This run uses the IHP SG13G2 PDK with a modified .lib file. The gates' delay, capacitance and power values were changed, so the results differ from those of the original IHP SG13G2. The other PDK files (.lef, .gds, wire RC) are unchanged.

==> src/rtl/mux_demux_scan_if.sv <==
// Channel-select bus for mux_demux_scan: control strobes, mux/demux data and status.
// The master drives the control and data inputs; the slave (the block) returns the registered outputs.
interface mux_demux_scan_if #(
  parameter int CH = 4,
  parameter int W  = 1
);
  localparam int SELW = $clog2(CH);

  logic            en;
  logic            mode;
  logic            sel_load;
  logic [SELW-1:0] sel_in;
  logic [CH*W-1:0] I;
  logic [W-1:0]    Y;
  logic [W-1:0]    D;
  logic [CH*W-1:0] Yd;
  logic [SELW-1:0] sel_cur;
  logic            wrap;
  logic            sel_err;

  modport master (
    output en, mode, sel_load, sel_in, I, D,
    input  Y, Yd, sel_cur, wrap, sel_err
  );

  modport slave (
    input  en, mode, sel_load, sel_in, I, D,
    output Y, Yd, sel_cur, wrap, sel_err
  );
endinterface

==> src/rtl/mux_demux_scan.sv <==
// Registered CH-channel mux/demux sharing one selector, loaded manually or advanced by a dwell scan.
// Optional macro BREAK_BEFORE_MAKE_EN blanks Y/Yd for one cycle whenever the selector changes.
module mux_demux_scan #(
  parameter int CH    = 4,
  parameter int W     = 1,
  parameter int DWELL = 8
) (
  input  logic            clk,
  input  logic            rst,
  mux_demux_scan_if.slave bus
);
  localparam int SELW = $clog2(CH);
  localparam int CNTW = (DWELL > 1) ? $clog2(DWELL) : 1;
  localparam logic [SELW-1:0] SEL_LAST = SELW'(CH - 1);
  localparam logic [CNTW-1:0] CNT_LAST = CNTW'(DWELL - 1);

  logic [SELW-1:0] sel_p1, sel_next;
  logic [CNTW-1:0] cnt_p1, cnt_next;
  logic            wrap_p1, wrap_next;
  logic            err_p1, err_next;
  logic [W-1:0]    y_p1, y_next;
  logic [CH*W-1:0] yd_p1, yd_next;
  logic            in_range;
  logic            load_ok;

  // Every encodable selector is a real channel when CH is a power of two.
  generate
    if ((1 << SELW) == CH) begin : g_pow2
      assign in_range = 1'b1;
    end else begin : g_npow2
      assign in_range = (bus.sel_in <= SEL_LAST);
    end
  endgenerate

  assign load_ok = bus.sel_load && in_range;

  // Stage 0: next selector, dwell count and status pulses
  always_comb begin
    sel_next  = sel_p1;
    cnt_next  = cnt_p1;
    wrap_next = 1'b0;
    err_next  = 1'b0;
    if (bus.en) begin
      err_next = bus.sel_load && !in_range;
      if (load_ok) begin
        sel_next = bus.sel_in;
        cnt_next = '0;
      end else if (bus.mode) begin
        if (cnt_p1 == CNT_LAST) begin
          cnt_next  = '0;
          wrap_next = (sel_p1 == SEL_LAST);
          sel_next  = (sel_p1 == SEL_LAST) ? '0 : sel_p1 + SELW'(1);
        end else begin
          cnt_next = cnt_p1 + CNTW'(1);
        end
      end else begin
        cnt_next = '0;
      end
    end
  end

  // Data is routed by the selector being registered this cycle, not the old one.
  always_comb begin
    y_next  = '0;
    yd_next = '0;
    for (int k = 0; k < CH; k++) begin
      if (sel_next == SELW'(k)) begin
        y_next            = bus.I[k*W +: W];
        yd_next[k*W +: W] = bus.D;
      end
    end
`ifdef BREAK_BEFORE_MAKE_EN
    if (sel_next != sel_p1) begin
      y_next  = '0;
      yd_next = '0;
    end
`endif
  end

  // Stage 1: registered selector, status and datapath
  always_ff @(posedge clk) begin
    if (rst) begin
      sel_p1  <= '0;
      cnt_p1  <= '0;
      wrap_p1 <= 1'b0;
      err_p1  <= 1'b0;
      y_p1    <= '0;
      yd_p1   <= '0;
    end else begin
      sel_p1  <= sel_next;
      cnt_p1  <= cnt_next;
      wrap_p1 <= wrap_next;
      err_p1  <= err_next;
      if (bus.en) begin
        y_p1  <= y_next;
        yd_p1 <= yd_next;
      end
    end
  end

  assign bus.Y       = y_p1;
  assign bus.Yd      = yd_p1;
  assign bus.sel_cur = sel_p1;
  assign bus.wrap    = wrap_p1;
  assign bus.sel_err = err_p1;
endmodule

==> src/flat_wrapper.sv <==
// flat-port wrapper written by rule: the top's interface ports become plain ports
module mux_demux_scan_flat 
#(
  parameter int CH    = 4,
  parameter int W     = 1,
  parameter int DWELL = 8
)
  (clk, rst, bus_en, bus_mode, bus_sel_load, bus_sel_in, bus_I, bus_D, bus_Y, bus_Yd, bus_sel_cur, bus_wrap, bus_sel_err);
  mux_demux_scan_if #(.CH(CH), .W(W)) bus_i ();
  input  logic clk;
  input  logic rst;
  input wire logic [$bits(bus_i.en)-1:0] bus_en;
  input wire logic [$bits(bus_i.mode)-1:0] bus_mode;
  input wire logic [$bits(bus_i.sel_load)-1:0] bus_sel_load;
  input wire logic [$bits(bus_i.sel_in)-1:0] bus_sel_in;
  input wire logic [$bits(bus_i.I)-1:0] bus_I;
  input wire logic [$bits(bus_i.D)-1:0] bus_D;
  output wire logic [$bits(bus_i.Y)-1:0] bus_Y;
  output wire logic [$bits(bus_i.Yd)-1:0] bus_Yd;
  output wire logic [$bits(bus_i.sel_cur)-1:0] bus_sel_cur;
  output wire logic [$bits(bus_i.wrap)-1:0] bus_wrap;
  output wire logic [$bits(bus_i.sel_err)-1:0] bus_sel_err;
  assign bus_i.en = bus_en;
  assign bus_i.mode = bus_mode;
  assign bus_i.sel_load = bus_sel_load;
  assign bus_i.sel_in = bus_sel_in;
  assign bus_i.I = bus_I;
  assign bus_i.D = bus_D;
  assign bus_Y = bus_i.Y;
  assign bus_Yd = bus_i.Yd;
  assign bus_sel_cur = bus_i.sel_cur;
  assign bus_wrap = bus_i.wrap;
  assign bus_sel_err = bus_i.sel_err;
  mux_demux_scan #(.CH(CH), .W(W), .DWELL(DWELL)) u_core (.clk(clk), .rst(rst), .bus(bus_i));
endmodule
==> config.mk <==
export PLATFORM = ihp-sg13g2
export DESIGN_NAME = mux_demux_scan_flat
export DESIGN_NICKNAME = d
export VERILOG_FILES = /design/src/rtl/mux_demux_scan_if.sv /design/src/rtl/mux_demux_scan.sv /design/src/flat_wrapper.sv
export SDC_FILE = /design/constraint.sdc
export NUM_CORES = 1
export LEC_CHECK = 0
export ABC_AREA = 1
export BUFFER_PORTS_ARGS = -buffer_cell sg13g2_buf_2
export CORE_AREA = 18 18 81 84
export CTS_BUF_LIST = sg13g2_buf_8 sg13g2_buf_16
export DETAILED_ROUTE_END_ITERATION = 16
export DIE_AREA = 0 0 99 102
export GPL_TIMING_DRIVEN = 0
export LIB_FILES = /design/modified/sg13g2_stdcell_typ_1p20V_25C.lib
export PLACE_DENSITY_LB_ADDON = 0.05
export SLEW_MARGIN = 5
export SYNTH_ARGS = -nofsm -noshare
export SYNTH_HDL_FRONTEND = slang
export SYNTH_SLANG_ARGS = --single-unit
==> constraint.sdc <==
create_clock -name clk -period 1.65 [get_ports clk]
set_input_delay 0.33 -clock clk [delete_from_list [all_inputs] [get_ports clk]]
set_output_delay 0.33 -clock clk [all_outputs]
set_load 0.05 [all_outputs]
==> ihp-sg13g2_excerpts/config.mk <==
# From ihp-sg13g2/config.mk (excerpt)
# The design's config.mk overrides what is set with ?=.
export DONT_USE_CELLS += \
sg13g2_lgcp_1 \
sg13g2_sighold \
sg13g2_slgcp_1 \
sg13g2_dfrbp_2
export CORE_MARGIN ?= 17.5
export PLACE_DENSITY ?= 0.65
export MIN_ROUTING_LAYER    ?= Metal2
export MAX_ROUTING_LAYER    ?= Metal5
==> ihp-sg13g2_excerpts/tech.lef <==
# From ihp-sg13g2/lef/sg13g2_tech.lef (excerpt)
LAYER Metal1
  TYPE ROUTING ;
  DIRECTION HORIZONTAL ;
  PITCH 0.42 ;
  WIDTH 0.16 ;
END Metal1
LAYER Metal2
  TYPE ROUTING ;
  DIRECTION VERTICAL ;
  PITCH 0.48 ;
  WIDTH 0.20 ;
END Metal2
LAYER Metal3
  TYPE ROUTING ;
  DIRECTION HORIZONTAL ;
  PITCH 0.42 ;
  WIDTH 0.20 ;
END Metal3
LAYER Metal4
  TYPE ROUTING ;
  DIRECTION VERTICAL ;
  PITCH 0.48 ;
  WIDTH 0.20 ;
END Metal4
LAYER Metal5
  TYPE ROUTING ;
  DIRECTION HORIZONTAL ;
  PITCH 0.42 ;
  WIDTH 0.20 ;
END Metal5
# From ihp-sg13g2/lef/sg13g2_stdcell.lef (excerpt)
SITE CoreSite
  CLASS CORE ;
  SIZE 0.48 BY 3.78 ;
END CoreSite
==> ihp-sg13g2_excerpts/setRC.tcl <==
# From ihp-sg13g2/setRC.tcl (excerpt)
# Resistance in kohm and capacitance in pF, per um of wire. Final timing uses extracted values instead.
set_layer_rc -layer Metal2 -resistance 2.53519E-03 -capacitance 1.69121E-04
set_layer_rc -layer Metal3 -resistance 1.54329E-03 -capacitance 1.82832E-04
set_layer_rc -layer Metal4 -resistance 6.31424E-04 -capacitance 1.66454E-04
set_layer_rc -layer Metal5 -resistance 6.84051E-04 -capacitance 8.57431E-05
set_wire_rc -signal -resistance 2.07259E-03 -capacitance 1.73072E-04
set_wire_rc -clock -resistance 2.48603E-03 -capacitance 1.44812E-04
==> ihp-sg13g2_excerpts/modified/cells.lib <==
/* modified .lib: these are not the original PDK's values */
/* Excerpt of the modified library that the flow read. It holds, for a selection of cell families,
   the type with the most instances after synthesis of the first run. Some cells of the worst setup
   path after layout of the first run are included. Delay tables are given for some arcs of that
   path, cut to the rows and columns near its slews and loads. Further tables are examples, with
   their first few index points only. Other cells, attributes and tables are omitted. */
/* /design/modified/sg13g2_stdcell_typ_1p20V_25C.lib (modified) */
library (sg13g2_stdcell_typ_1p20V_25C) {
  delay_model : table_lookup;
  capacitive_load_unit (1,pf);
  leakage_power_unit : "1pW";
  time_unit : "1ns";
  voltage_unit : "1V";
  nom_voltage : 1.2;
  power_lut_template (POWER_7x7ds1) {
    variable_1 : input_transition_time;
    variable_2 : total_output_net_capacitance;
  }
  lu_table_template (TIMING_DELAY_7x7ds1) {
    variable_1 : input_net_transition;
    variable_2 : total_output_net_capacitance;
  }
  power_lut_template (passive_POWER_7x1ds1) {
    variable_1 : input_transition_time;
  }
  cell (sg13g2_a21oi_1) {
    area : 9.072;
    cell_leakage_power : 103.029;
    pin (Y) {
      direction : "output";
      function : "!((A1*A2)+B1)";
      timing () {
        related_pin : "A1";
        timing_sense : negative_unate;
        timing_type : combinational;
        cell_rise (TIMING_DELAY_7x7ds1) {
          index_1 ("0.0186, 0.0966");
          index_2 ("0.001, 0.0234");
          values ( \
            "0.0492557, 0.187638", \
            "0.0762802, 0.22172" \
          );
        }
      }
    }
    pin (A1) {
      direction : "input";
      capacitance : 0.00385782;
    }
    pin (A2) {
      direction : "input";
      capacitance : 0.00390335;
    }
    pin (B1) {
      direction : "input";
      capacitance : 0.00368421;
    }
  }
  cell (sg13g2_buf_4) {
    area : 14.5152;
    cell_leakage_power : 229.401;
    pin (X) {
      direction : "output";
      function : "A";
      timing () {
        related_pin : "A";
        timing_sense : positive_unate;
        timing_type : combinational;
        cell_rise (TIMING_DELAY_7x7ds1) {
          index_1 ("0.0186, 0.0966, 0.174");
          index_2 ("0.001, 0.0936");
          values ( \
            "0.0524384, 0.108389", \
            "0.0832959, 0.140122", \
            "0.105131, 0.163787" \
          );
        }
      }
    }
    pin (A) {
      direction : "input";
      capacitance : 0.00385024;
    }
  }
  cell (sg13g2_dfrbpq_1) {
    area : 48.9888;
    cell_leakage_power : 342.046;
    pin (Q) {
      direction : "output";
      function : "IQ";
      timing () {
        related_pin : "CLK";
        timing_sense : non_unate;
        timing_type : rising_edge;
        cell_rise (TIMING_DELAY_7x7ds1) {
          index_1 ("0.0186, 0.0966, 0.174");
          index_2 ("0.001, 0.0234");
          values ( \
            "0.17038, 0.241496", \
            "0.211332, 0.283075", \
            "0.239312, 0.310923" \
          );
        }
      }
    }
    pin (CLK) {
      direction : "input";
      capacitance : 0.00340671;
      internal_power () {
        rise_power (passive_POWER_7x1ds1) {
          index_1 ("0.0186, 0.0966, 0.174");
          values ( \
            "0.00762229, 0.00735574, 0.00737396" \
          );
        }
      }
    }
    pin (D) {
      direction : "input";
      capacitance : 0.00174613;
    }
    pin (RESET_B) {
      direction : "input";
      capacitance : 0.00625659;
    }
    ff (IQ,IQN) {
      clear : "RESET_B'";
      clocked_on : "CLK";
      next_state : "D";
    }
  }
  cell (sg13g2_inv_1) {
    area : 5.4432;
    cell_leakage_power : 64.8933;
    pin (Y) {
      direction : "output";
      function : "!(A)";
      timing () {
        related_pin : "A";
        timing_sense : negative_unate;
        timing_type : combinational;
        cell_rise (TIMING_DELAY_7x7ds1) {
          index_1 ("0.0186, 0.0966");
          index_2 ("0.001, 0.0234");
          values ( \
            "0.0152179, 0.0628237", \
            "0.0294767, 0.0942605" \
          );
        }
      }
      internal_power () {
        related_pin : "A";
        rise_power (POWER_7x7ds1) {
          index_1 ("0.0186, 0.0966, 0.174");
          index_2 ("0.001, 0.0234, 0.039");
          values ( \
            "0.00145764, 0.00187443, 0.0018687", \
            "0.0014572, 0.00164242, 0.00171601", \
            "0.00163334, 0.00158894, 0.0016334" \
          );
        }
      }
    }
    pin (A) {
      direction : "input";
      capacitance : 0.0030395;
    }
  }
  cell (sg13g2_nand2_1) {
    area : 7.2576;
    cell_leakage_power : 58.4968;
    pin (Y) {
      direction : "output";
      function : "!(A*B)";
    }
    pin (A) {
      direction : "input";
      capacitance : 0.0031168;
    }
    pin (B) {
      direction : "input";
      capacitance : 0.00321637;
    }
  }
  cell (sg13g2_nand3_1) {
    area : 9.072;
    pin (Y) {
      direction : "output";
      function : "!(A*B*C)";
      timing () {
        related_pin : "C";
        timing_sense : negative_unate;
        timing_type : combinational;
        cell_fall (TIMING_DELAY_7x7ds1) {
          index_1 ("0.0186, 0.0966, 0.174, 0.3294");
          index_2 ("0.001, 0.0234, 0.039");
          values ( \
            "0.0674383, 0.227165, 0.336823", \
            "0.0978136, 0.26404, 0.374285", \
            "0.117869, 0.295216, 0.406914", \
            "0.145434, 0.348606, 0.466738" \
          );
        }
      }
    }
    pin (A) {
      direction : "input";
      capacitance : 0.00311015;
    }
    pin (B) {
      direction : "input";
      capacitance : 0.00325025;
    }
    pin (C) {
      direction : "input";
      capacitance : 0.0032175;
    }
  }
  cell (sg13g2_nor2_1) {
    area : 7.2576;
    cell_leakage_power : 69.6557;
    pin (Y) {
      direction : "output";
      function : "!(A+B)";
    }
    pin (A) {
      direction : "input";
      capacitance : 0.00343597;
    }
    pin (B) {
      direction : "input";
      capacitance : 0.00329854;
    }
  }
  cell (sg13g2_nor2b_2) {
    area : 12.7008;
    pin (Y) {
      direction : "output";
      function : "!(A+!B_N)";
      timing () {
        related_pin : "A";
        timing_sense : negative_unate;
        timing_type : combinational;
        cell_rise (TIMING_DELAY_7x7ds1) {
          index_1 ("0.0186, 0.0966, 0.174");
          index_2 ("0.001, 0.0468");
          values ( \
            "0.0334869, 0.181941", \
            "0.0559228, 0.220445", \
            "0.0672565, 0.257046" \
          );
        }
      }
    }
    pin (A) {
      direction : "input";
      capacitance : 0.00640896;
    }
    pin (B_N) {
      direction : "input";
      capacitance : 0.00302893;
    }
  }
  cell (sg13g2_o21ai_1) {
    area : 9.072;
    cell_leakage_power : 84.8488;
    pin (Y) {
      direction : "output";
      function : "!((A1+A2)*B1)";
      timing () {
        related_pin : "A2";
        timing_sense : negative_unate;
        timing_type : combinational;
        cell_rise (TIMING_DELAY_7x7ds1) {
          index_1 ("0.0186, 0.0966, 0.174");
          index_2 ("0.001, 0.0234, 0.039");
          values ( \
            "0.0485416, 0.179582, 0.268701", \
            "0.0729548, 0.209153, 0.298564", \
            "0.0900899, 0.23804, 0.327814" \
          );
        }
      }
      internal_power () {
        related_pin : "B1";
        rise_power (POWER_7x7ds1) {
          index_1 ("0.0186, 0.0966, 0.174");
          index_2 ("0.001, 0.0234, 0.039");
          values ( \
            "0.00126008, 0.0016422, 0.00163653", \
            "0.00114597, 0.00146658, 0.00149558", \
            "0.00125629, 0.00135895, 0.00146041" \
          );
        }
      }
    }
    pin (A1) {
      direction : "input";
      capacitance : 0.00337155;
    }
    pin (A2) {
      direction : "input";
      capacitance : 0.0033406;
    }
    pin (B1) {
      direction : "input";
      capacitance : 0.00320963;
    }
  }
  cell (sg13g2_or3_2) {
    area : 14.5152;
    cell_leakage_power : 105.639;
    pin (X) {
      direction : "output";
      function : "(A+B+C)";
      timing () {
        related_pin : "A";
        timing_sense : positive_unate;
        timing_type : combinational;
        cell_rise (TIMING_DELAY_7x7ds1) {
          index_1 ("0.0186, 0.0966, 0.174");
          index_2 ("0.001, 0.0468, 0.078");
          values ( \
            "0.0565962, 0.112576, 0.14596", \
            "0.0898662, 0.146383, 0.179671", \
            "0.113703, 0.171761, 0.204952" \
          );
        }
      }
    }
    pin (A) {
      direction : "input";
      capacitance : 0.0026374;
    }
    pin (B) {
      direction : "input";
      capacitance : 0.00257197;
    }
    pin (C) {
      direction : "input";
      capacitance : 0.00244464;
    }
  }
  cell (sg13g2_tiehi) {
    area : 7.2576;
    cell_leakage_power : 46.4529;
    pin (L_HI) {
      direction : "output";
      function : "1";
    }
  }
  cell (sg13g2_xor2_1) {
    area : 14.5152;
    cell_leakage_power : 103.498;
    pin (X) {
      direction : "output";
      function : "(A^B)";
      timing () {
        related_pin : "A";
        timing_sense : non_unate;
        timing_type : combinational;
        cell_rise (TIMING_DELAY_7x7ds1) {
          index_1 ("0.0186, 0.0966, 0.174");
          index_2 ("0.001, 0.0234");
          values ( \
            "0.0669479, 0.21736", \
            "0.0995671, 0.255094", \
            "0.119529, 0.286858" \
          );
        }
      }
    }
    pin (A) {
      direction : "input";
      capacitance : 0.00580272;
    }
    pin (B) {
      direction : "input";
      capacitance : 0.00518697;
    }
  }
}
Results with the modified .lib:
Yosys cells after proc, flatten, opt, wreduce, memory -nomap -nowiden
Cells that the tools add are included.
Storage, ports and cells
  output and inout bits: 9
  bits in writable memories: 0
  input port bits: 12
  memory bits (read-only): 0
  register bits after elaboration: 11
  word-level logic and storage cells: 33
  memories kept: 0
  latch bits: 0
Operators by class
  reduce and logical (&&, ||, !) cells: 2
  equality and inequality tests: 5
  add/sub/neg operators: 2
  bitwise logic cells: 3
  $lt $le $gt $ge: 0
  divide/modulo/power cells: 0
  shift-type cells: 0
  mux-type cells: 16
  multiply operators: 0
Operator list (count)
  $mux 2: 5
  $mux 3: 3
  $mux 1: 8
  $eq 2x2->1 const B: 3
  $reduce_or 5->1: 1
  $add 3x1->3 const B: 1
  $eq 3x3->1 const B: 1
  $not 1->1: 3
  $add 2x1->2 const B: 1
  $eq 2x1->1 const B: 1
  $logic_not 2->1: 1

Depth between registers and ports, before layout
Gate-level depths: netlist of the first run.
  word-level depth: 11
  mapped depth: 10

Worst setup path before layout of the first run
No wires, ideal clock.
  path kind: flip-flop to flip-flop
  start point: register u_core.sel_p1[0], in the netlist u_core.bus.sel_cur[0]
  end point: register u_core.y_p1, in the netlist u_core.bus.Y
  period minus slack after synthesis: 1225 ps
  path buffers: 0
  setup slack: 425 ps
  stages on the path, launching flop included: 9
  data arrival time: 1095 ps
  path through: dfrbpq_1 > nand2_1 > o21ai_1 > nand3_1 > o21ai_1 > nand2_1 > o21ai_1 > nor3_2 > nor2b_2
Between the ends
  cells in the longest elaborated chain, start to end: 11
  elaborated cells between the ends (all ways): 15
  classes of those cells: 1 x add/sub; 4 x eq/ne; 9 x mux; 1 x reduce/logical
RTL lines
  start, declared: line mux_demux_scan.sv:17  | logic [SELW-1:0] sel_p1, sel_next;
  start signal, assigned: line mux_demux_scan.sv:90  | sel_p1 <= sel_next;
  $add 2x1->2 or $eq 2x2->1 (tied branches): line mux_demux_scan.sv:52  | sel_next = (sel_p1 == SEL_LAST) ? '0 : sel_p1 + SELW'(1);
  $mux 2: line mux_demux_scan.sv:52
  $mux 2: line mux_demux_scan.sv:49  | if (cnt_p1 == CNT_LAST) begin
  $mux 2: line mux_demux_scan.sv:48  | end else if (bus.mode) begin
  $mux 2: line mux_demux_scan.sv:45  | if (load_ok) begin
  $mux 2 *: line mux_demux_scan.sv:43  | if (bus.en) begin
  $logic_not 2->1: line mux_demux_scan.sv:67  | if (sel_next == SELW'(k)) begin
  $mux 1 (3 in series): line mux_demux_scan.sv:67
  $mux 1 *: line mux_demux_scan.sv:67
  end signal, assigned: line mux_demux_scan.sv:95  | y_p1 <= y_next;
  end, declared: line mux_demux_scan.sv:21  | logic [W-1:0] y_p1, y_next;
Every way passes the cells marked *; elsewhere a longest branch is shown, timed or not.
A chain may end at the register's enable or synchronous reset.

Worst setup path in the final report of the first run
  start point: register u_core.cnt_p1[1]
  end point: register u_core.y_p1, in the netlist u_core.bus.Y
Between the ends
  cells in the longest elaborated chain, start to end: 10
  elaborated cells between the ends (all ways): 13
  classes of those cells: 4 x eq/ne; 8 x mux; 1 x reduce/logical
RTL lines
  start, declared: line mux_demux_scan.sv:18  | logic [CNTW-1:0] cnt_p1, cnt_next;
  start signal, assigned: line mux_demux_scan.sv:91  | cnt_p1 <= cnt_next;
  $eq 3x3->1 *: line mux_demux_scan.sv:49
  $mux 2 *: line mux_demux_scan.sv:49
  $mux 2 *: line mux_demux_scan.sv:48
  $mux 2 *: line mux_demux_scan.sv:45
  $mux 2 *: line mux_demux_scan.sv:43
  $logic_not 2->1: line mux_demux_scan.sv:67
  $mux 1 (3 in series): line mux_demux_scan.sv:67
  $mux 1 *: line mux_demux_scan.sv:67
Marked as above.

Cells and area after synthesis of the first run, for the excerpt's cell types
Instances and area
  inv_1: count 17, area 92.5 sq um
  o21ai_1: count 12, area 108.9 sq um
  dfrbpq_1: count 11, area 538.9 sq um
  nand2_1: count 11, area 79.8 sq um
  nor2_1: count 8, area 58.1 sq um
  nand3_1: count 4, area 36.3 sq um
  or3_2: count 2, area 29.0 sq um
  nor2b_2: count 2, area 25.4 sq um
  a21oi_1: count 2, area 18.1 sq um
  buf_4: count 1, area 14.5 sq um
  xor2_1: count 1, area 14.5 sq um
  tiehi: count 1, area 7.3 sq um
  other types (10): count 12, area 121.6 sq um
  all cells: count 84, area 1144.9 sq um

Worst setup path after layout of the first run, arc by arc
Extracted parasitics: loads include the wires, and delays are computed at the effective capacitance, not at the whole load.
Launch
  path kind: flip-flop to flip-flop
  clock arrival at the launching flip-flop: 0.0914 ns
Arcs
  dfrbpq_1: pins CLK -> Q, transitions rise -> rise, input wire delay 0.0000 ns, input transition 0.0202 ns, fanout 4, load capacitance 0.0204 pF, arc delay 0.2327 ns
  nand3_1: pins C -> Y, transitions rise -> fall, input wire delay 0.0003 ns, input transition 0.0983 ns, fanout 3, load capacitance 0.0124 pF, arc delay 0.1830 ns
  o21ai_1: pins A2 -> Y, transitions fall -> rise, input wire delay 0.0001 ns, input transition 0.1528 ns, fanout 2, load capacitance 0.0088 pF, arc delay 0.1358 ns
  nand3_1: pins A -> Y, transitions rise -> fall, input wire delay 0.0001 ns, input transition 0.1110 ns, fanout 1, load capacitance 0.0039 pF, arc delay 0.1082 ns
  o21ai_1: pins A2 -> Y, transitions fall -> rise, input wire delay 0.0000 ns, input transition 0.0829 ns, fanout 5, load capacitance 0.0254 pF, arc delay 0.2154 ns
  nand2_2: pins B -> Y, transitions rise -> fall, input wire delay 0.0003 ns, input transition 0.2285 ns, fanout 2, load capacitance 0.0092 pF, arc delay 0.1204 ns
  o21ai_1: pins A2 -> Y, transitions fall -> rise, input wire delay 0.0001 ns, input transition 0.0858 ns, fanout 1, load capacitance 0.0074 pF, arc delay 0.1085 ns
  nor3_2: pins B -> Y, transitions rise -> fall, input wire delay 0.0000 ns, input transition 0.0933 ns, fanout 1, load capacitance 0.0080 pF, arc delay 0.0684 ns
  nor2b_2: pins A -> Y, transitions fall -> rise, input wire delay 0.0001 ns, input transition 0.0417 ns, fanout 1, load capacitance 0.0032 pF, arc delay 0.0474 ns
End of the path
  data arrival time: 1.3123 ns
  data required time: 1.6140 ns
  setup slack: 0.3016 ns

Results with the modified .lib:
==> flow_summary_export.csv, run 1 <==
group,metric,value,unit
drt,wl_metal4,2,um
cells_and_area,mostFrequentLayoutCell,"buf_2",
clock_tree,clock_latency,0.09,ns
clock_tree,cts_root_buf,"buf_8",
clock_tree,cts_hold_buf,0,
die,floorplan.initialDensity,28.6,%
die,die_area,0.0101,mm^2
sta,fin_tns_setup,0,ns
die,ioPinCount,21,
clock_tree,clkTransAtPathRegs,0.02,ns
yosys,synthDistinctLibCells,22,
drt,wl_metal2,1130,um
drt,drtIter0Drc,24,
yosys,yosys_warnings,1,
cells_and_area,seqCellArea,539,um^2
worst_setup_path,critPathKind,"reg2reg",
cells_and_area,final_core_util,36.7,%
grt,grt_max_degree,9,
yosys,synthFlopType,"dfrbpq_1",
placement,portBuffers,19,
sta,drv_fanout,0,
worst_setup_path,critPathCaptureType,"register",
yosys,ys_ff_latch,11,
die,dieWidth,99,um
placement,hpwl,1820,um
worst_setup_path,required,1.61,ns
yosys,avgSynthCellArea,13.6,um^2
drt,wl_metal3,1050,um
worst_setup_path,arrival,1.31,ns
sta,setup_violations,0,
worst_setup_path,start_kind,"register",
clock_tree,cts_resized,0,
run_status,status,"finished, final reports clean",
grt,track_usage,3.38,%
sta,tightestPinTransition,0.250,ns
sta,final-hold-violation-count,0,
clock_tree,clockBufferDepth,2,
die,die_y,102,um
cells_and_area,syn_to_final_growth,28.7,%
clock_tree,cts_tree,"built",
sta,period_share,81.7,%
drt,wire_per_inst,18.5,um
die,core.rowCount,17,
drt,ant_nets,0,
cells_and_area,num_antenna_cells,0,
sta,max_freq,742,MHz
drt,first_pass_iters,2,
grt,grt_pass1_wl,3630,um
grt,grt-ovfl-total,0,
grt,antenna_found_initial,0,
cells_and_area,fill_cells,283,
clock_tree,post-cts-setup-buffers,0,
cells_and_area,layout_common_cells,"buf_2 (19), inv_1 (18), o21ai_1 (12)",
clock_tree,htree_levels,1,
flow_run,cap_viol_max_count,0,
sta,grt_setup_unrepaired,"false",
power,irDropWorstVdd,0.00168,V
drt,viasPerCell,4.69,
power,leakagePower,127,nW
yosys,syn_inst,84,
yosys,yosysSeqAreaShare,47.1,%
cells_and_area,nets,131,
clock_tree,clkSinkCount,11,
cells_and_area,multi_input_area,477,um^2
drt,num_vias,554,
power,power.density,344,mW/mm^2
placement,gp_congestion,0.510,
die,taps,0,
die,core-area,0.00401,mm^2
sta,max_slew_margin,90.0,%
sta,post-route-min-period,1.35,ns
grt,grt_pass1_vias,608,
worst_hold_path,min_path_type,"reg2reg",
drt,drc_errors,0,
worst_setup_path,crit_fanout,5,
yosys,syn_area,0.00114,mm^2
drt,wirelength,2180,um
cells_and_area,drive_above_1_share,24.6,%
sta,skew,0.00172,ns
sta,finalMaxSlewViolations,0,
clock_tree,cts_made_buffers,3,
## through the flow
stage	instances	instance area [um^2]	total power, mW	setup slack, ns	hold slack, ns
after floorplan	94	1220	0.313	0.425	0.311
after global placement	113	1390	0.335	0.292	0.331
after detailed placement	114	1400	0.336	0.287	0.334
after CTS	118	1470	0.516	0.275	0.341
after global routing	118	1470	0.539	0.128	0.359
final	118	1470	0.506	0.302	0.335
## cells by family after synthesis
family,count (synthesis),synth area share [%]
other cells,2,1.27
simple gates,36,28.1
compound gates,15,12.4
xor+xnor,1,1.27
flops,11,47.1
buf+inv,19,9.98
## cell usage after synthesis, drive strengths merged, types with 2 or more instances
| master | number | area [um^2] |
|---|---|---|
| a21oi | 2 | 18.1 |
| buf | 2 | 21.8 |
| dfrbpq | 11 | 539 |
| inv | 17 | 92.5 |
| nand2 | 12 | 90.7 |
| nand2b | 2 | 18.1 |
| nand3 | 4 | 36.3 |
| nor2 | 8 | 58.1 |
| nor2b | 4 | 43.5 |
| nor3 | 2 | 25.4 |
| o21ai | 12 | 109 |
| or3 | 2 | 29.0 |
## per-layer routing
metal   track usage [%]  up-vias  share of wire, %
Metal2             8.09      224                52
Metal1                -      328                 -
Metal4                0        0             0.092
Metal3             5.65        2                48
Metal5                0        -                 0
## path summary, 6_finish.rpt
| path | from | end | slack, ns | cells after the start |
|---|---|---|---|---|
| worst max register to register | u_core.cnt_p1[1] | u_core.bus.Y | 0.30 | 8 |
| worst min-delay path | u_core.cnt_p1[2] | u_core.cnt_p1[2] | 0.33 | 2 |
| worst max-delay path | u_core.cnt_p1[1] | u_core.bus.Y | 0.30 | 8 |
| worst min register to register | u_core.cnt_p1[2] | u_core.cnt_p1[2] | 0.33 | 2 |
## flip-flops by register name, indices dropped and copies added, names as in the netlist
register / flops
u_core.bus.Yd: 4
u_core.cnt_p1: 3
u_core.bus.sel_cur: 2
u_core.bus.Y: 1
u_core.bus.wrap: 1
## final cells by class
class | count | area share [%]
Multi-Input combinational cell | 52 | 32.4
Buffer | 2 | 1.48
Sequential cell | 11 | 36.6
Timing Repair Buffer | 20 | 12.2
Tie cell | 12 | 5.91
Clock buffer | 3 | 4.80
Inverter | 17 | 6.28
Clock inverter | 1 | 0.369
## where the power goes
part           internal [mW]  switching, mW
Clock                 0.0958         0.0771
Sequential             0.258        0.00435
Combinational         0.0212         0.0496
Total                  0.375          0.131
## worst max-delay path, cell delays in order, from the launching register on
cell	delay (ns)
dfrbpq_1	0.23
nand3_1	0.18
o21ai_1	0.14
nand3_1	0.11
o21ai_1	0.22
nand2_2	0.12
o21ai_1	0.11
nor3_2	0.07
nor2b_2	0.05
Power figures use the tool's default switching activity.
==> inputs of run 2 (changes only) <==
--- a/config.mk
+++ b/config.mk
@@ -5,7 +5,7 @@
 export SDC_FILE = /design/constraint.sdc
 export NUM_CORES = 1
 export LEC_CHECK = 0
-export ABC_AREA = 1
+export ABC_AREA = 0
 export BUFFER_PORTS_ARGS = -buffer_cell sg13g2_buf_2
 export CORE_AREA = 18 18 81 84
 export CTS_BUF_LIST = sg13g2_buf_8 sg13g2_buf_16
==> constraint.sdc (replaced) <==
create_clock -name clk -period 1.2 [get_ports clk]
set_input_delay 0.24 -clock clk [delete_from_list [all_inputs] [get_ports clk]]
set_output_delay 0.24 -clock clk [all_outputs]
set_load 0.05 [all_outputs]
Results with the modified .lib:
==> flow_summary_export.csv, run 2 <==
group,metric,value,unit
sta,finalMaxSlewViolations,0,
sta,max_slew_margin,90.8,%
cells_and_area,fill_cells,267,
clock_tree,cts_tree,"built",
power,power.density,412,mW/mm^2
run_status,status,"finished, final reports clean",
worst_setup_path,ff2ff_setup_slack,0.008,ns
drt,ant_nets,0,
worst_setup_path,critPathCaptureType,"register",
power,leakagePower,118,nW
yosys,synthDistinctLibCells,30,
die,ioPinCount,21,
cells_and_area,mostFrequentLayoutCell,"buf_2",
cells_and_area,nets,143,
cells_and_area,largest_register_ffs,4,
placement,gp_congestion,0.465,
yosys,yosys.area.top_type,"dfrbpq_1",
drt,drtIter0Drc,91,
cells_and_area,seqCellArea,546,um^2
worst_setup_path,required,1.13,ns
drt,wirelength,2490,um
drt,drc_errors,0,
grt,track_usage,3.82,%
die,floorplan.initialDensity,31.4,%
cells_and_area,multi_input_area,601,um^2
drt,wire_per_inst,19.2,um
worst_setup_path,crit_fanout,4,
yosys,yosys_warnings,1,
grt,grt_pass1_vias,663,
yosys,syn_inst,83,
clock_tree,cts_root_buf,"buf_8",
worst_setup_path,arrival,1.12,ns
worst_setup_path,critPathKind,"reg2reg",
placement,hpwl,1980,um
yosys,synth_top_area_share,42.9,%
grt,antenna_found_initial,0,
die,taps,0,
sta,fin_tns_setup,0,ns
yosys,yosysSeqAreaShare,42.9,%
cells_and_area,syn_to_final_growth,35.1,%
die,core.rowCount,17,
sta,grt_setup_unrepaired,"true",
clock_tree,cts_made_buffers,3,
drt,wl_metal2,1320,um
drt,num_vias,666,
power,irDropWorstVdd,0.00451,V
sta,drv_fanout,0,
drt,viasPerCell,5.12,
placement,portBuffers,18,
sta,skew,0.000427,ns
cells_and_area,layout_common_cells,"buf_2 (23), buf_1 (13), nand2_1 (11), tiehi (11)",
clock_tree,htree_levels,1,
die,die_area,0.0101,mm^2
sta,final-hold-violation-count,0,
cells_and_area,final_core_util,42.4,%
worst_setup_path,start_kind,"register",
yosys,synthTopCellsByArea,"dfrbpq_1 (43%), nand2_1 (6.3%), a21oi_1 (5.1%)",
clock_tree,clock_latency,0.09,ns
die,core-area,0.00401,mm^2
die,dieWidth,99,um
sta,max_freq,839,MHz
grt,grt-ovfl-total,0,
sta,period_share,99.4,%
drt,first_pass_iters,4,
die,die_y,102,um
drt,wl_metal4,108,um
yosys,synthTopCellsByCount,"dfrbpq_1 (11), nand2_1 (11), a21oi_1 (7)",
yosys,synthFlopType,"dfrbpq_1",
grt,grt_max_degree,9,
yosys,syn_area,0.00126,mm^2
yosys,ys_ff_latch,11,
cells_and_area,num_antenna_cells,0,
sta,setup_violations,0,
grt,grt_pass1_wl,4070,um
yosys,avgSynthCellArea,15.1,um^2
drt,wl_metal3,1060,um
sta,post-route-min-period,1.19,ns
sta,tightestPinTransition,0.230,ns
worst_hold_path,min_path_type,"in2reg",
clock_tree,clockBufferDepth,2,
clock_tree,clkSinkCount,11,
cells_and_area,drive_above_1_share,29.2,%
flow_run,cap_viol_max_count,0,
clock_tree,clkTransAtPathRegs,0.02,ns
[run 2: cell types whose count changed after synthesis, sizes merged, moves of 4 or more]
cell	previous run	this run
a21oi	2	7
nor2	8	4
o21ai	12	5
inv	17	6
buf	2	6
[run 2: stage by stage]
step	cells	area [um^2]	power, mW	setup slack (ns)	hold WS, ns
2_1_floorplan	93	1340	0.431	-0.0147	0.310
3_3_place_gp	111	1500	0.460	-0.222	0.327
3_5_place_dp	116	1530	0.463	-0.196	0.327
4_1_cts	126	1650	0.706	-0.0119	0.310
5_1_grt	130	1700	0.736	-0.0712	0.329
6_report	130	1700	0.700	0.00755	0.315
[run 2: repair_timing]
| action | in CTS | in global routing |
|---|---|---|
| gates resized for setup | 0 | 6 |
| setup buffers | 6 | 4 |
| pin swaps | 7 | 11 |
| hold buffers | 0 | 0 |
| setup endpoints to repair | 4 | 4 |
[run 2: worst paths after layout]
check | from | to | cells after the start
setup / recovery | u_core.cnt_p1[1] | u_core.bus.Y | 5
setup reg to reg | u_core.cnt_p1[1] | u_core.bus.Y | 5
hold / removal | rst | u_core.bus.Y | 4
hold reg to reg | u_core.bus.Yd[0] | u_core.bus.Yd[0] | 2
[run 2: cell families after synthesis]
kind of cell | Yosys count | synth area share (%)
AND/OR/NAND/NOR | 37 | 28.7
AO/OA/AOI/OAI | 18 | 15.0
buffers and inverters | 12 | 8.23
flip-flops | 11 | 42.9
multiplexers | 2 | 2.89
other | 2 | 1.15
XOR/XNOR | 1 | 1.15
[run 2: area by class of cell]
| type | count | area share, % |
|---|---|---|
| multi-input cells | 58 | 35.4 |
| plain buffers | 6 | 4.17 |
| clock inverters | 1 | 0.321 |
| flip-flops and latches | 11 | 32.2 |
| tie cells | 12 | 5.13 |
| repair buffers | 33 | 16.8 |
| clock buffers | 3 | 4.17 |
| inverters | 6 | 1.92 |
[run 2: power breakdown]
part / switching (mW) / internal (mW)
sequential: 0.00398 / 0.354
clock: 0.102 / 0.132
combinational: 0.0717 / 0.0363
total: 0.178 / 0.522
[run 2: critical path: stages, from the launching register on]
cell      delay [ns]
dfrbpq_2        0.21
and4_2          0.21
xnor2_1         0.09
o21ai_1         0.14
mux2_1          0.23
a221oi_1        0.16
[run 2: per-layer routing]
layer / GRT usage [%] / share of wire (%) / up-vias
Metal1: - / - / 380
Metal5: 0 / 0 / -
Metal2: 9.36 / 53 / 268
Metal4: 0 / 4.3 / 0
Metal3: 6.21 / 43 / 18
==> inputs of run 3 (changes only) <==
--- a/config.mk
+++ b/config.mk
@@ -5,7 +5,6 @@
 export SDC_FILE = /design/constraint.sdc
 export NUM_CORES = 1
 export LEC_CHECK = 0
-export ABC_AREA = 0
 export BUFFER_PORTS_ARGS = -buffer_cell sg13g2_buf_2
 export CORE_AREA = 18 18 81 84
 export CTS_BUF_LIST = sg13g2_buf_8 sg13g2_buf_16
==> constraint.sdc (replaced) <==
create_clock -name clk -period 1.3 [get_ports clk]
set_input_delay 0.26 -clock clk [delete_from_list [all_inputs] [get_ports clk]]
set_output_delay 0.26 -clock clk [all_outputs]
set_load 0.05 [all_outputs]
Results with the modified .lib:
==> flow_summary_export.csv, run 3 (synthesis gave the netlist of run 2 again) <==
group,metric,value,unit
placement,dpl_cell_area,0.00153,mm^2
drt,drc_errors,0,
power,seqPwrFrac,51.3,%
cells_and_area,nets,143,
cells_and_area,mostFrequentLayoutCell,"buf_2",
cells_and_area,final_core_util,42.1,%
grt,track_usage,3.64,%
grt,grt-ovfl-total,0,
worst_setup_path,rr_worst_depth,5,
power,power.density,382,mW/mm^2
cells_and_area,largest_register_ffs,4,
sta,fin_tns_setup,0,ns
drt,wl_metal3,1080,um
power,leakagePower,118,nW
clock_tree,htree_levels,1,
drt,ant_nets,0,
worst_setup_path,crit_path_top_delay_cell,"dfrbpq_2",
placement,hpwl,1980,um
drt,wl_metal2,1390,um
sta,max_freq,821,MHz
drt,num_vias,666,
worst_hold_path,min_path_type,"reg2reg",
drt,wl_metal4,5,um
flow_run,cap_viol_max_count,0,
grt,antenna_found_initial,0,
sta,setup_violations,0,
worst_setup_path,max_stage_delay,0.23,ns
cells_and_area,num_antenna_cells,0,
sta,skew,0.000592,ns
worst_setup_path,cp_num_cells,5,
clock_tree,cts_made_buffers,3,
worst_setup_path,required,1.23,ns
clock_tree,clkSinkCount,11,
grt,grt_pass1_vias,674,
placement,portBuffers,18,
cells_and_area,layout_common_cells,"buf_2 (21), buf_1 (16), tiehi (11), nand2_1 (10), dfrbpq_1 (8)",
cells_and_area,drive_above_1_share,26.9,%
clock_tree,cts_hold_buf,0,
die,dieWidth,99,um
sta,period_share,93.7,%
cells_and_area,syn_to_final_growth,34.3,%
worst_setup_path,critPathKind,"reg2reg",
drt,drtIter0Drc,39,
placement,gp_congestion,0.463,
power,switching_power,0.163,mW
worst_setup_path,crit_fanout,6,
drt,first_pass_iters,4,
clock_tree,clkTransAtPathRegs,0.02,ns
sta,drv_fanout,0,
die,die_y,102,um
drt,wire_per_inst,19.0,um
worst_setup_path,crit_family,"compound AO/OA/AOI/OAI gates",
worst_hold_path,hold-path-cell-count,2,
worst_setup_path,critPathCaptureType,"register",
die,ioPinCount,21,
die,taps,0,
die,die_area,0.0101,mm^2
drt,viasPerCell,5.12,
clock_tree,cts_tree,"built",
die,floorplan.initialDensity,31.4,%
die,core-area,0.00401,mm^2
sta,tightestPinTransition,0.212,ns
run_status,status,"finished, final reports clean",
sta,grt_setup_unrepaired,"true",
grt,grt_pass1_wl,3960,um
sta,final-hold-violation-count,0,
power,swShare,25.4,%
sta,post-route-min-period,1.22,ns
power,internal_power,0.481,mW
clock_tree,clockBufferDepth,2,
worst_setup_path,start_kind,"register",
worst_setup_path,arrival,1.15,ns
clock_tree,cts_root_buf,"buf_8",
drt,wirelength,2470,um
power,combPwrFrac,15.5,%
clock_tree,clock_latency,0.09,ns
grt,grt_max_degree,9,
power,clockPowerShare,33.2,%
cells_and_area,design_area,0.00169,mm^2
worst_setup_path,worst-path-buf-inv,0,
worst_setup_path,path_cells,"and4_2 > xnor2_1 > o21ai_1 > mux2_1 > a221oi_1",
sta,finalMaxSlewViolations,0,
sta,max_slew_margin,91.6,%
power,irDropWorstVdd,0.00269,V
die,core.rowCount,17,
[run 3: area by class of cell]
type | instances | area (um^2)
flip-flops and latches | 11 | 544
fillers | 265 | 2320
repair buffers | 33 | 274
clock buffers | 3 | 70.8
inverters | 6 | 32.7
clock inverters | 1 | 5.44
plain buffers | 6 | 70.8
tie cells | 12 | 87.1
multi-input cells | 58 | 604
[run 3: path summary, 6_finish.rpt]
check	startpoint	slack (ns)	endpoint
worst max register to register	u_core.cnt_p1[0]	0.08	u_core.bus.Y
worst max-delay path	u_core.cnt_p1[0]	0.08	u_core.bus.Y
worst min-delay path	u_core.bus.Yd[0]	0.33	u_core.bus.Yd[0]
worst min register to register	u_core.bus.Yd[0]	0.33	u_core.bus.Yd[0]
[run 3: what timing repair did]
item / 4_1_cts / 5_1_grt
setup buffers: 3 / 7
gates cloned: 0 / 0
endpoints found under the setup margin: 4 / 3
resized for setup: 1 / 4
pin swaps: 2 / 6
[run 3: tightest hold or removal path, stage by stage, from the launching register on]
cell	delay [ns]
dfrbpq_1	0.18
nand2_1	0.04
a21oi_1	0.06
[run 3: through the flow]
stage	setup slack [ns]	hold slack, ns	total power, mW	cells
floorplan	0.0672	0.310	0.397	93
global placement	-0.137	0.326	0.424	111
detailed placement	-0.138	0.327	0.427	116
CTS	0.00291	0.331	0.647	123
global route	-0.00347	0.350	0.673	130
finish	0.0820	0.328	0.645	130
[run 3: power by group through the flow]
stage	Sequential, mW	Clock [mW]	Combinational [mW]
2_1_floorplan	0.347	0	0.0505
3_3_place_gp	0.332	0	0.0916
3_5_place_dp	0.333	0	0.0945
4_1_cts	0.331	0.220	0.0957
5_1_grt	0.332	0.231	0.110
6_report	0.331	0.214	0.0998
[run 3: per-layer routing]
| metal | vias to the layer above | GRT usage, % | part of all wire, % |
|---|---|---|---|
| Metal4 | 0 | 0 | 0.20 |
| Metal2 | 284 | 8.65 | 56 |
| Metal3 | 2 | 6.13 | 44 |
| Metal1 | 380 | - | - |
| Metal5 | - | 0 | 0 |
